<file path="config.mk">
export PLATFORM = ihp-sg13g2
export DESIGN_NAME = dft
export DESIGN_NICKNAME = d
export VERILOG_FILES = /design/src/rtl/dft_pkg.sv /design/src/rtl/dft_cmac.sv /design/src/rtl/dft.sv
export SDC_FILE = /design/constraint.sdc
export NUM_CORES = 2
export LEC_CHECK = 0
export ABC_CLOCK_PERIOD_IN_PS = 11200
export BUFFER_PORTS_ARGS = -buffer_cell sg13g2_buf_1
export CAP_MARGIN = 15
export CORE_MARGIN = 20
export CORE_UTILIZATION = 50
export CTS_BUF_LIST = sg13g2_buf_16
export DETAILED_ROUTE_END_ITERATION = 6
export HOLD_SLACK_MARGIN = 0.05
export PLACE_DENSITY = 0.66
export SLEW_MARGIN = 30
export SYNTH_ARGS = -nofsm -noshare
export SYNTH_HDL_FRONTEND = slang
export SYNTH_HIERARCHICAL = 1
export SYNTH_SLANG_ARGS = --single-unit
</file>
<file path="constraint.sdc">
create_clock -name clk -period 11.2 [get_ports clk]
set_input_delay 1.12 -clock clk [delete_from_list [all_inputs] [get_ports clk]]
set_output_delay 1.12 -clock clk [all_outputs]
set_load 0.01 [all_outputs]
</file>
<file path="src/rtl/dft_pkg.sv">
// ---------------------------------------------------------------------------
// dft_pkg -- shared constants and types for the 8-point forward DFT.
//   DFT_N       : points per frame
//   TW_W        : twiddle width (signed)
//   TW_FRAC     : twiddle fractional bits (Q2.14)
//   ACC_GUARD   : accumulator width above the sample width
//   state_e     : LOAD / MAC / EMIT control states
//   tw_cos/sin  : 8-entry twiddle tables indexed by m = (k*n) mod 8
// ---------------------------------------------------------------------------
package dft_pkg;

  localparam int DFT_N     = 8;
  localparam int TW_W      = 16;
  localparam int TW_FRAC   = 14;
  localparam int ACC_GUARD = 19;

  localparam logic signed [TW_W-1:0] TW_ONE  = 16'sd16384;  // 1.0 in Q2.14
  localparam logic signed [TW_W-1:0] TW_HALF = 16'sd11585;  // sqrt(2)/2 in Q2.14

  typedef enum logic [1:0] {
    S_LOAD = 2'd0,
    S_MAC  = 2'd1,
    S_EMIT = 2'd2
  } state_e;

  // cos(2*pi*m/8)
  function automatic logic signed [TW_W-1:0] tw_cos(input logic [2:0] m);
    logic signed [TW_W-1:0] v;
    case (m)
      3'd0:    v = TW_ONE;
      3'd1:    v = TW_HALF;
      3'd2:    v = '0;
      3'd3:    v = -TW_HALF;
      3'd4:    v = -TW_ONE;
      3'd5:    v = -TW_HALF;
      3'd6:    v = '0;
      default: v = TW_HALF;
    endcase
    return v;
  endfunction

  // sin(2*pi*m/8)
  function automatic logic signed [TW_W-1:0] tw_sin(input logic [2:0] m);
    logic signed [TW_W-1:0] v;
    case (m)
      3'd0:    v = '0;
      3'd1:    v = TW_HALF;
      3'd2:    v = TW_ONE;
      3'd3:    v = TW_HALF;
      3'd4:    v = '0;
      3'd5:    v = -TW_HALF;
      3'd6:    v = -TW_ONE;
      default: v = -TW_HALF;
    endcase
    return v;
  endfunction

endpackage

</file>
<file path="src/rtl/dft_cmac.sv">
// ---------------------------------------------------------------------------
// dft_cmac -- registered complex multiply-accumulate with twiddle lookup.
//   clk, rst_n      : clock, async active-low reset (clears accumulator)
//   en              : perform one MAC step this cycle
//   load            : with en, load the product instead of accumulating
//   x_re, x_im      : complex sample (signed BITS)
//   m               : twiddle index (k*n mod 8)
//   acc_re, acc_im  : accumulator (signed BITS+ACC_GUARD)
// Product convention (forward transform, W = cos - j sin):
//   re = xr*c + xi*s,  im = xi*c - xr*s
// ---------------------------------------------------------------------------
module dft_cmac
  import dft_pkg::*;
#(
  parameter int BITS = 16
) (
  input  logic                          clk,
  input  logic                          rst_n,
  input  logic                          en,
  input  logic                          load,
  input  logic signed [BITS-1:0]        x_re,
  input  logic signed [BITS-1:0]        x_im,
  input  logic [2:0]                    m,
  output logic signed [BITS+ACC_GUARD-1:0] acc_re,
  output logic signed [BITS+ACC_GUARD-1:0] acc_im
);

  localparam int PW = BITS + TW_W;
  localparam int AW = BITS + ACC_GUARD;

  logic signed [TW_W-1:0] c;
  logic signed [TW_W-1:0] s;
  logic signed [PW-1:0]   p_rc;
  logic signed [PW-1:0]   p_is;
  logic signed [PW-1:0]   p_ic;
  logic signed [PW-1:0]   p_rs;
  logic signed [AW-1:0]   t_re;
  logic signed [AW-1:0]   t_im;
  logic signed [AW-1:0]   acc_re_d, acc_re_q;
  logic signed [AW-1:0]   acc_im_d, acc_im_q;

  always_comb begin
    c    = tw_cos(m);
    s    = tw_sin(m);
    p_rc = x_re * c;
    p_is = x_im * s;
    p_ic = x_im * c;
    p_rs = x_re * s;
    // Sign-extend the products explicitly before combining them.
    t_re = {{(AW-PW){p_rc[PW-1]}}, p_rc} + {{(AW-PW){p_is[PW-1]}}, p_is};
    t_im = {{(AW-PW){p_ic[PW-1]}}, p_ic} - {{(AW-PW){p_rs[PW-1]}}, p_rs};

    acc_re_d = acc_re_q;
    acc_im_d = acc_im_q;
    if (en) begin
      acc_re_d = load ? t_re : acc_re_q + t_re;
      acc_im_d = load ? t_im : acc_im_q + t_im;
    end
  end

  always_ff @(posedge clk or negedge rst_n) begin
    if (!rst_n) begin
      acc_re_q <= '0;
      acc_im_q <= '0;
    end else begin
      acc_re_q <= acc_re_d;
      acc_im_q <= acc_im_d;
    end
  end

  assign acc_re = acc_re_q;
  assign acc_im = acc_im_q;

endmodule

</file>
<file path="src/rtl/dft.sv">
// ---------------------------------------------------------------------------
// dft -- 8-point forward DFT, one complex MAC per cycle.
//   clk, rst_n          : clock, async active-low reset
//   in_valid / in_ready : input handshake; a sample is taken on every rising
//                         edge where both are 1. in_ready is 1 only in LOAD,
//                         so in_valid outside LOAD is ignored.
//   in, j_in            : real / imaginary time-domain sample (signed BITS)
//   out_valid           : one-cycle pulse per bin, no backpressure
//   out, j_out          : saturated bin value, held between pulses
//   out_index           : bin index k of the current pulse
//   frame_done          : pulses with the k=7 bin
//   dbg_state           : current control state (state_e encoding)
// Per bin: 8 MAC cycles then 1 EMIT cycle, so bin k appears 9*(k+1) edges
// after the edge that accepted the last sample.
// ---------------------------------------------------------------------------
module dft
  import dft_pkg::*;
#(
  parameter int BITS = 16,
  parameter int N    = 8
) (
  input  logic                   clk,
  input  logic                   rst_n,
  input  logic                   in_valid,
  output logic                   in_ready,
  input  logic signed [BITS-1:0] in,
  input  logic signed [BITS-1:0] j_in,
  output logic                   out_valid,
  output logic signed [BITS-1:0] out,
  output logic signed [BITS-1:0] j_out,
  output logic [2:0]             out_index,
  output logic                   frame_done,
  output logic [1:0]             dbg_state
);

  localparam int         AW   = BITS + ACC_GUARD;
  localparam logic [2:0] LAST = 3'(N - 1);

  state_e                 state_d, state_q;
  logic [2:0]             n_d, n_q;
  logic [2:0]             k_d, k_q;
  logic                   in_ready_d, in_ready_q;
  logic                   out_valid_d, out_valid_q;
  logic                   frame_done_d, frame_done_q;
  logic signed [BITS-1:0] out_d, out_q;
  logic signed [BITS-1:0] j_out_d, j_out_q;
  logic [2:0]             out_index_d, out_index_q;

  logic                   accept;
  logic signed [BITS-1:0] buf_re_q [DFT_N];
  logic signed [BITS-1:0] buf_im_q [DFT_N];

  logic                   mac_en;
  logic                   mac_load;
  logic [2:0]             mac_m;
  logic signed [AW-1:0]   acc_re;
  logic signed [AW-1:0]   acc_im;

  // Floor-shift by the twiddle fraction, then clamp to the output range.
  // The value fits iff every bit from the sign down to bit BITS-1 agrees.
  function automatic logic signed [BITS-1:0] sat_out(input logic signed [AW-1:0] acc);
    logic signed [AW-1:0] sh;
    logic signed [BITS-1:0] r;
    sh = acc >>> TW_FRAC;
    if ((&sh[AW-1:BITS-1]) || !(|sh[AW-1:BITS-1])) begin
      r = sh[BITS-1:0];
    end else if (sh[AW-1]) begin
      r = {1'b1, {(BITS-1){1'b0}}};
    end else begin
      r = {1'b0, {(BITS-1){1'b1}}};
    end
    return r;
  endfunction

  assign accept   = in_valid && in_ready_q;
  assign mac_en   = (state_q == S_MAC);
  assign mac_load = (n_q == 3'd0);
  assign mac_m    = k_q * n_q;  // 3-bit result wraps modulo 8

  always_comb begin
    state_d      = state_q;
    n_d          = n_q;
    k_d          = k_q;
    in_ready_d   = in_ready_q;
    out_valid_d  = 1'b0;
    frame_done_d = 1'b0;
    out_d        = out_q;
    j_out_d      = j_out_q;
    out_index_d  = out_index_q;

    case (state_q)
      S_LOAD: begin
        if (accept) begin
          if (n_q == LAST) begin
            state_d    = S_MAC;
            n_d        = 3'd0;
            k_d        = 3'd0;
            in_ready_d = 1'b0;
          end else begin
            n_d = n_q + 3'd1;
          end
        end
      end
      S_MAC: begin
        if (n_q == LAST) begin
          state_d = S_EMIT;
          n_d     = 3'd0;
        end else begin
          n_d = n_q + 3'd1;
        end
      end
      S_EMIT: begin
        out_valid_d = 1'b1;
        out_d       = sat_out(acc_re);
        j_out_d     = sat_out(acc_im);
        out_index_d = k_q;
        if (k_q == LAST) begin
          frame_done_d = 1'b1;
          state_d      = S_LOAD;
          k_d          = 3'd0;
          n_d          = 3'd0;
          in_ready_d   = 1'b1;
        end else begin
          k_d     = k_q + 3'd1;
          n_d     = 3'd0;
          state_d = S_MAC;
        end
      end
      default: begin
        state_d    = S_LOAD;
        n_d        = 3'd0;
        k_d        = 3'd0;
        in_ready_d = 1'b1;
      end
    endcase
  end

  always_ff @(posedge clk or negedge rst_n) begin
    if (!rst_n) begin
      state_q      <= S_LOAD;
      n_q          <= 3'd0;
      k_q          <= 3'd0;
      in_ready_q   <= 1'b1;
      out_valid_q  <= 1'b0;
      frame_done_q <= 1'b0;
      out_q        <= '0;
      j_out_q      <= '0;
      out_index_q  <= 3'd0;
    end else begin
      state_q      <= state_d;
      n_q          <= n_d;
      k_q          <= k_d;
      in_ready_q   <= in_ready_d;
      out_valid_q  <= out_valid_d;
      frame_done_q <= frame_done_d;
      out_q        <= out_d;
      j_out_q      <= j_out_d;
      out_index_q  <= out_index_d;
    end
  end

  // Sample buffer: no reset needed, every entry is rewritten before use.
  always_ff @(posedge clk) begin
    if (accept) begin
      buf_re_q[n_q] <= in;
      buf_im_q[n_q] <= j_in;
    end
  end

  dft_cmac #(.BITS(BITS)) u_cmac (
    .clk    (clk),
    .rst_n  (rst_n),
    .en     (mac_en),
    .load   (mac_load),
    .x_re   (buf_re_q[n_q]),
    .x_im   (buf_im_q[n_q]),
    .m      (mac_m),
    .acc_re (acc_re),
    .acc_im (acc_im)
  );

  assign in_ready   = in_ready_q;
  assign out_valid  = out_valid_q;
  assign out        = out_q;
  assign j_out      = j_out_q;
  assign out_index  = out_index_q;
  assign frame_done = frame_done_q;
  assign dbg_state  = state_q;

endmodule

</file>
## After elaboration in Yosys (flattened, before gate mapping)

Memory sizes are Yosys's and may differ from the RTL's.
Index checks and enable logic that the tools add are counted.

- Add/subtract/negate cells: 6
- $mul: 5
- Eq/ne operators: 14
- Multiplexer cells: 29
- Bitwise logic cells: 1
- Reduce and logical (&&, ||, !) cells: 19

Operators with widths:

| kind | count |
|---|---|
| $mul A16 B16 Y32 | 4 |
| $pmux W16 S4 | 2 |
| $add A35 B35 Y35 | 2 |
| $mux W35 | 2 |
| $mux W16 | 4 |
| $add A32 B32 Y33 | 1 |
| $sub A32 B32 Y33 | 1 |
| $eq A3 B3 Y1 const B | 5 |
| $mux W3 | 5 |
| $reduce_and A6 Y1 | 2 |
| $reduce_or A6 Y1 | 2 |
| $mux W1 | 9 |
| $pmux W3 S3 | 1 |
| $reduce_or A2 Y1 | 4 |
| $add A3 B1 Y3 const B | 2 |
| $eq A3 B2 Y1 const B | 2 |
| $logic_not A3 Y1 | 2 |
| $mux W2 | 3 |
| $ne A2 B2 Y1 const B | 3 |
| $pmux W2 S3 | 1 |
| $pmux W3 S2 | 1 |
| $reduce_and A3 Y1 | 2 |
| $reduce_and A4 Y1 | 1 |
| $eq A3 B1 Y1 const B | 1 |
| 10 further kinds | 12 |

- Register bits after elaboration: 116
- Memory bits (writable): 256
- Input port bits: 35
- Output and inout port bits: 40
- Word-level logic and storage cells: 87
- Memories: 2

Memories:

| name | depth | bits a word | read ports | clocked after Yosys merged registers in | wr ports | line | RTL |
|---|---|---|---|---|---|---|---|
| buf_im_q | 8 | 16 | 1 | 0 | 1 | dft.sv:51 | `logic signed [BITS-1:0] buf_im_q [DFT_N];` |
| buf_re_q | 8 | 16 | 1 | 0 | 1 | dft.sv:50 | `logic signed [BITS-1:0] buf_re_q [DFT_N];` |

## Logic depth before layout (Yosys ltp)

- Word-level depth: 8
- Gate-level depth with buffers: 69
- Depth with buffers taken out: 44

## Hierarchy

The synthesis kept the hierarchy.

Modules (own cells, without submodules):

| module | instances | cells each | area each (µm²) | seq. area each (µm²) |
|---|---|---|---|---|
| dft_cmac | 1 | 10205 | 107822.7 | 3429.2 |
| dft | 1 | 1056 | 25449.6 | 14794.6 |

## Least setup slack after synthesis

Ideal clock, no wire load.

- Kind: register -> register
- Start: reg n_q[0]
- End: reg u_cmac.acc_im_q[31] (netlist: u_cmac/acc_im[31])
- Library setup time: 0.120 ns
- Data arrival time: 6.705 ns
- Required time: 11.080 ns
- Slack: 4.375 ns
- Cell stages (with the launch flop): 66
- Buffers on the path: 22
- Clock period less this slack: 6.825 ns
- Path through: dfrbpq_1 > buf_8 > buf_4 > buf_4 > buf_2 > nand3b_1 > a21oi_1 > a221oi_1 > buf_8 > buf_16 > xnor2_1 > buf_4 > buf_8 > nor4_2 > o21ai_1 > a221oi_1 > a21o_1 > buf_4 > [... 30 more ...] > nor2_2 > o21ai_1 > a21oi_2 > buf_8 > o21ai_1 > o21ai_1 > buf_4 > a221oi_1 > nor2_1 > o21ai_1 > buf_4 > a221oi_1 > buf_2 > nor3_2 > buf_8 > mux2_1 > a21o_1 > nand3_1

- Cells in the longest elaborated chain, start to end: 8
- Elaborated cells on any way between the ends: 22
- Those cells by class: add/sub (2); mul (3); eq/ne (6); mux (3); reduce/logical (6); memory (2)

Ends and longest elaborated chain:

| item | line | RTL |
|---|---|---|
| from (decl) | dft.sv:40 | `logic [2:0] n_d, n_q;` |
| from (signal assigned) | dft.sv:151 | `n_q <= n_d;` |
| $mul A3 B3 Y3 * | dft.sv:78 | `assign mac_m = k_q * n_q;` |
| net mac_m[2] | dft.sv:55 | `logic [2:0] mac_m;` |
| $eq A3 B3 Y1 (tied with other cells) | dft_pkg.sv:29 | `case (m)` |
| $reduce_or A2 Y1 (no line) | -- |  |
| $pmux W16 S4, on equally long branches | dft_pkg.sv:29, dft_pkg.sv:45 |  |
| $mul A16 B16 Y32, on equally long branches | dft_cmac.sv:47, dft_cmac.sv:48 |  |
| $sub A32 B32 Y33 * | dft_cmac.sv:51 | `t_im = {{(AW-PW){p_ic[PW-1]}}, p_ic} - {{(AW-PW){p_rs[PW-1]}}, p_rs};` |
| $add A35 B35 Y35 | dft_cmac.sv:57 | `acc_im_d = load ? t_im : acc_im_q + t_im;` |
| $mux W35 * | dft_cmac.sv:57 |  |
| to (signal assigned) | dft_cmac.sv:67 | `acc_im_q <= acc_im_d;` |
| to (decl) | dft_cmac.sv:40 | `logic signed [AW-1:0] acc_im_d, acc_im_q;` |

Mark *: on every way through the listed nets, which the timed path passes. The rest lies on a longest branch.
A chain may end at the register's enable or synchronous reset.

## Worst setup path in the final report

- Start: reg n_q[1]
- End: reg u_cmac.acc_re_q[31] (netlist: u_cmac/acc_re[31])

- Cells in the longest elaborated chain, start to end: 8
- Elaborated cells on any way between the ends: 22
- Those cells by class: add/sub (2); mul (3); eq/ne (6); mux (3); reduce/logical (6); memory (2)

Ends and longest elaborated chain:

| item | line | RTL |
|---|---|---|
| $mul A3 B3 Y3 | dft.sv:78 |  |
| $eq A3 B3 Y1 (tied with other cells) | dft_pkg.sv:29 |  |
| $reduce_or A2 Y1 (no line) | -- |  |
| $pmux W16 S4, on equally long branches | dft_pkg.sv:29, dft_pkg.sv:45 |  |
| $mul A16 B16 Y32, on equally long branches | dft_cmac.sv:45, dft_cmac.sv:46 |  |
| $add A32 B32 Y33 | dft_cmac.sv:50 | `t_re = {{(AW-PW){p_rc[PW-1]}}, p_rc} + {{(AW-PW){p_is[PW-1]}}, p_is};` |
| $add A35 B35 Y35 | dft_cmac.sv:56 | `acc_re_d = load ? t_re : acc_re_q + t_re;` |
| $mux W35 * | dft_cmac.sv:56 |  |
| to (signal assigned) | dft_cmac.sv:66 | `acc_re_q <= acc_re_d;` |
| to (decl) | dft_cmac.sv:39 | `logic signed [AW-1:0] acc_re_d, acc_re_q;` |

Mark *: on every way between the ends. The rest lies on a longest branch, timed or not.

==> metrics.txt <==
Rel. slew slack 0.597; antenna violations before repair 0; DRT antenna net count 0; routed wl Metal4 50.6 mm; post-DR wirelength/cell 35.5 µm; area fraction in compound gates after synthesis 0.215; drt total wl 387 mm; max_cap viols 0; simple-gate share of the synthesized area 0.261; Seq/Total Area, Yosys 0.137; Final period util 0.886; largest net degree at the start of global routing 9; total negative setup slack 0 ns; biggest cell delay along the critical path 0.56 ns; hold depth 2; PortBufs 74; vias per cell 7.29; die area 309000 µm²; CP required 11.38 ns; synthesized flop and latch total 372; Synth-to-Final Area Change -4.60%; XOR/XNOR Fraction of Synth Area 0.172; first-pass GRT wire length 554 mm; clock-pin slew on the worst setup and hold paths 0.03 ns; synth unique cells 46; Num CTS Buffers 56; tap cell count 0; Layout Nets 11000; mux contribution to synthesized area 0.0716; reg-to-reg startpoint n_q[1]; post-CTS sizing 0; CP arrival 10.10 ns; hold_buf cts 0; Residual DRC 0; Die Width 556 µm; Max stage delay cell, worst path nand4_1; r2r setup slk 1.28 ns; fmax 101 MHz; Slew @ Worst Pin 1.01 ns; Setup CP Type register to register; largest family of logic cells by synthesized area simple AND/OR/NAND/NOR gates; CP most frequent cell buf_1; DR WL Metal3 170 mm; violation count after the first detailed-routing iteration 7923; Synth Instances 11300; Hold Vio Cnt, Final 0; # IOs 75; Min-Delay Endpoint u_cmac/acc_im[3]; vias in the first global route 72600; clock buffer depth 3; Final Setup Violations 0; Skew-Pair Late Insertion Delay 0.34 ns; RSZ-0062 raised after global routing false; WP buf/inv 13; Core Box Area 263000 µm²; Min-Delay Startpoint u_cmac/acc_im[3]; commonest non-fill, non-tap cells in the layout xnor2_1, nand2_1, o21ai_1; Clock Tree Root buf_16; Final GP Congestion 0.667; clock sinks 372; worst-path fanout max 8; fraction of layout cells with a size suffix above 1 0.0193; Syn Std Cell Area 133000 µm²; Largest delay share family, worst path compound AO/OA/AOI/OAI gates; max-slew violation count 0; Detailed Place HPWL 325 mm; reg2reg end u_cmac/acc_re[31]; commonest non-fill, non-tap cell in the layout xnor2_1; Critical Path Source Type register; Avg Cell Area, Syn 11.8 µm²; Final Skew 0.0419 ns; synth warn 4; status finished, final reports clean; placed insts 10900; H-tree Lvls 3; Crit. End Element register; total congestion overflow 0; Core Rows 135; CTS tree done; detailed-route via count 79600; total track usage 0.154; Main synth FF type dfrbpq_1; min Tclk post-route 9.92 ns; 1st-pass router iterations 6; Chip Height 556 µm; min-delay worst type register to register; Starting Density 0.506; wire length on Metal2 156 mm; r2r worst-path depth 54; non-filler cells in the finished layout 10900; max-fanout violation count 0; Setup Buffers After CTS 0
-- cell type report --
class | count | area, µm²
Sequential cell | 372 | 18200
Timing Repair Buffer | 929 | 6750
Tie cell | 256 | 1860
Clock buffer | 57 | 2590
Inverter | 342 | 1910
Antenna cell | 1 | 5.44
Fill cell | 16400 | 136000
Clock inverter | 2 | 16.3
Multi-Input combinational cell | 8964 | 95800
-- synth_stat cells, types with 147 or more instances --
master	number	share of area
or2_1	152	0.010
nor3_1	259	0.018
nand2_1	1126	0.061
buf_4	223	0.024
dfrbpq_1	372	0.14
buf_2	322	0.022
nor2_1	1021	0.056
nor2b_1	147	0.010
nand3_1	342	0.023
xor2_1	388	0.042
buf_1	844	0.046
buf_8	170	0.030
nand2b_1	280	0.019
a21oi_1	871	0.059
a22oi_1	309	0.025
a21o_1	271	0.026
o21ai_1	1109	0.075
inv_1	321	0.013
mux2_1	473	0.064
xnor2_1	1192	0.13
a221oi_1	223	0.024
and2_1	224	0.015
-- stage by stage --
step | hold WS (ns) | worst slack (ns) | util | area [µm²]
2_1_floorplan | 0.264 | 4.37 | - | 135000
3_3_place_gp | 0.280 | 1.80 | 0.473 | 125000
3_5_place_dp | 0.284 | 1.51 | 0.473 | 125000
4_1_cts | 0.293 | 1.47 | 0.483 | 127000
5_1_grt | 0.309 | 0.416 | 0.483 | 127000
6_report | 0.294 | 1.28 | 0.483 | 127000
-- sequential cells by signal, indices dropped and copies added (netlist names) --
register	cells
u_cmac/acc_re	35
buf_im_q	128
out_valid	1
out	16
j_out	16
in_ready	1
u_cmac/acc_im	35
dbg_state	2
n_q	3
buf_re_q	128
frame_done	1
out_index	3
k_q	3
-- worst max path at each step --
stage               cells past startpoint           endpoint    from  slack (ns)
global route                           51  u_cmac/acc_im[33]  n_q[0]        0.42
floorplan                              65  u_cmac/acc_im[31]  n_q[0]        4.37
global placement                       51  u_cmac/acc_re[33]  n_q[1]        1.80
finish                                 54  u_cmac/acc_re[31]  n_q[1]        1.28
CTS                                    53  u_cmac/acc_re[30]  n_q[1]        1.47
detailed placement                     53  u_cmac/acc_re[30]  n_q[1]        1.51
-- worst register-to-register path: cells and delay by family (launching register included) --
kind,cells,stage delay (ns)
DFF,1,0.28
and+or+nand+nor,18,3.08
AOI/OAI and AO/OA,20,3.12
buffers and inverters,13,2.74
muxes,1,0.21
xor gates and xnor gates,2,0.40
-- cells by family (layout without fill, tap and decap cells) --
| family | Yosys count | count (layout) |
|---|---|---|
| AOI/OAI and AO/OA | 2825 | 2825 |
| DFF | 372 | 372 |
| muxes | 499 | 499 |
| and+or+nand+nor | 4060 | 4060 |
| xor gates and xnor gates | 1580 | 1580 |
| buffers and inverters | 1924 | 1330 |
| other | 1 | 257 |
-- layer usage --
| metal | GRT usage | vias up | part of all wire |
|---|---|---|---|
| Metal5 | 0.00965 | - | 0.026 |
| Metal4 | 0.0303 | 563 | 0.13 |
| Metal3 | 0.251 | 5612 | 0.44 |
| Metal2 | 0.332 | 36500 | 0.40 |
| Metal1 | - | 37000 | - |
Power is not shown: default switching activity piles up to over one toggle a cycle in this logic, so the estimate is an artifact.
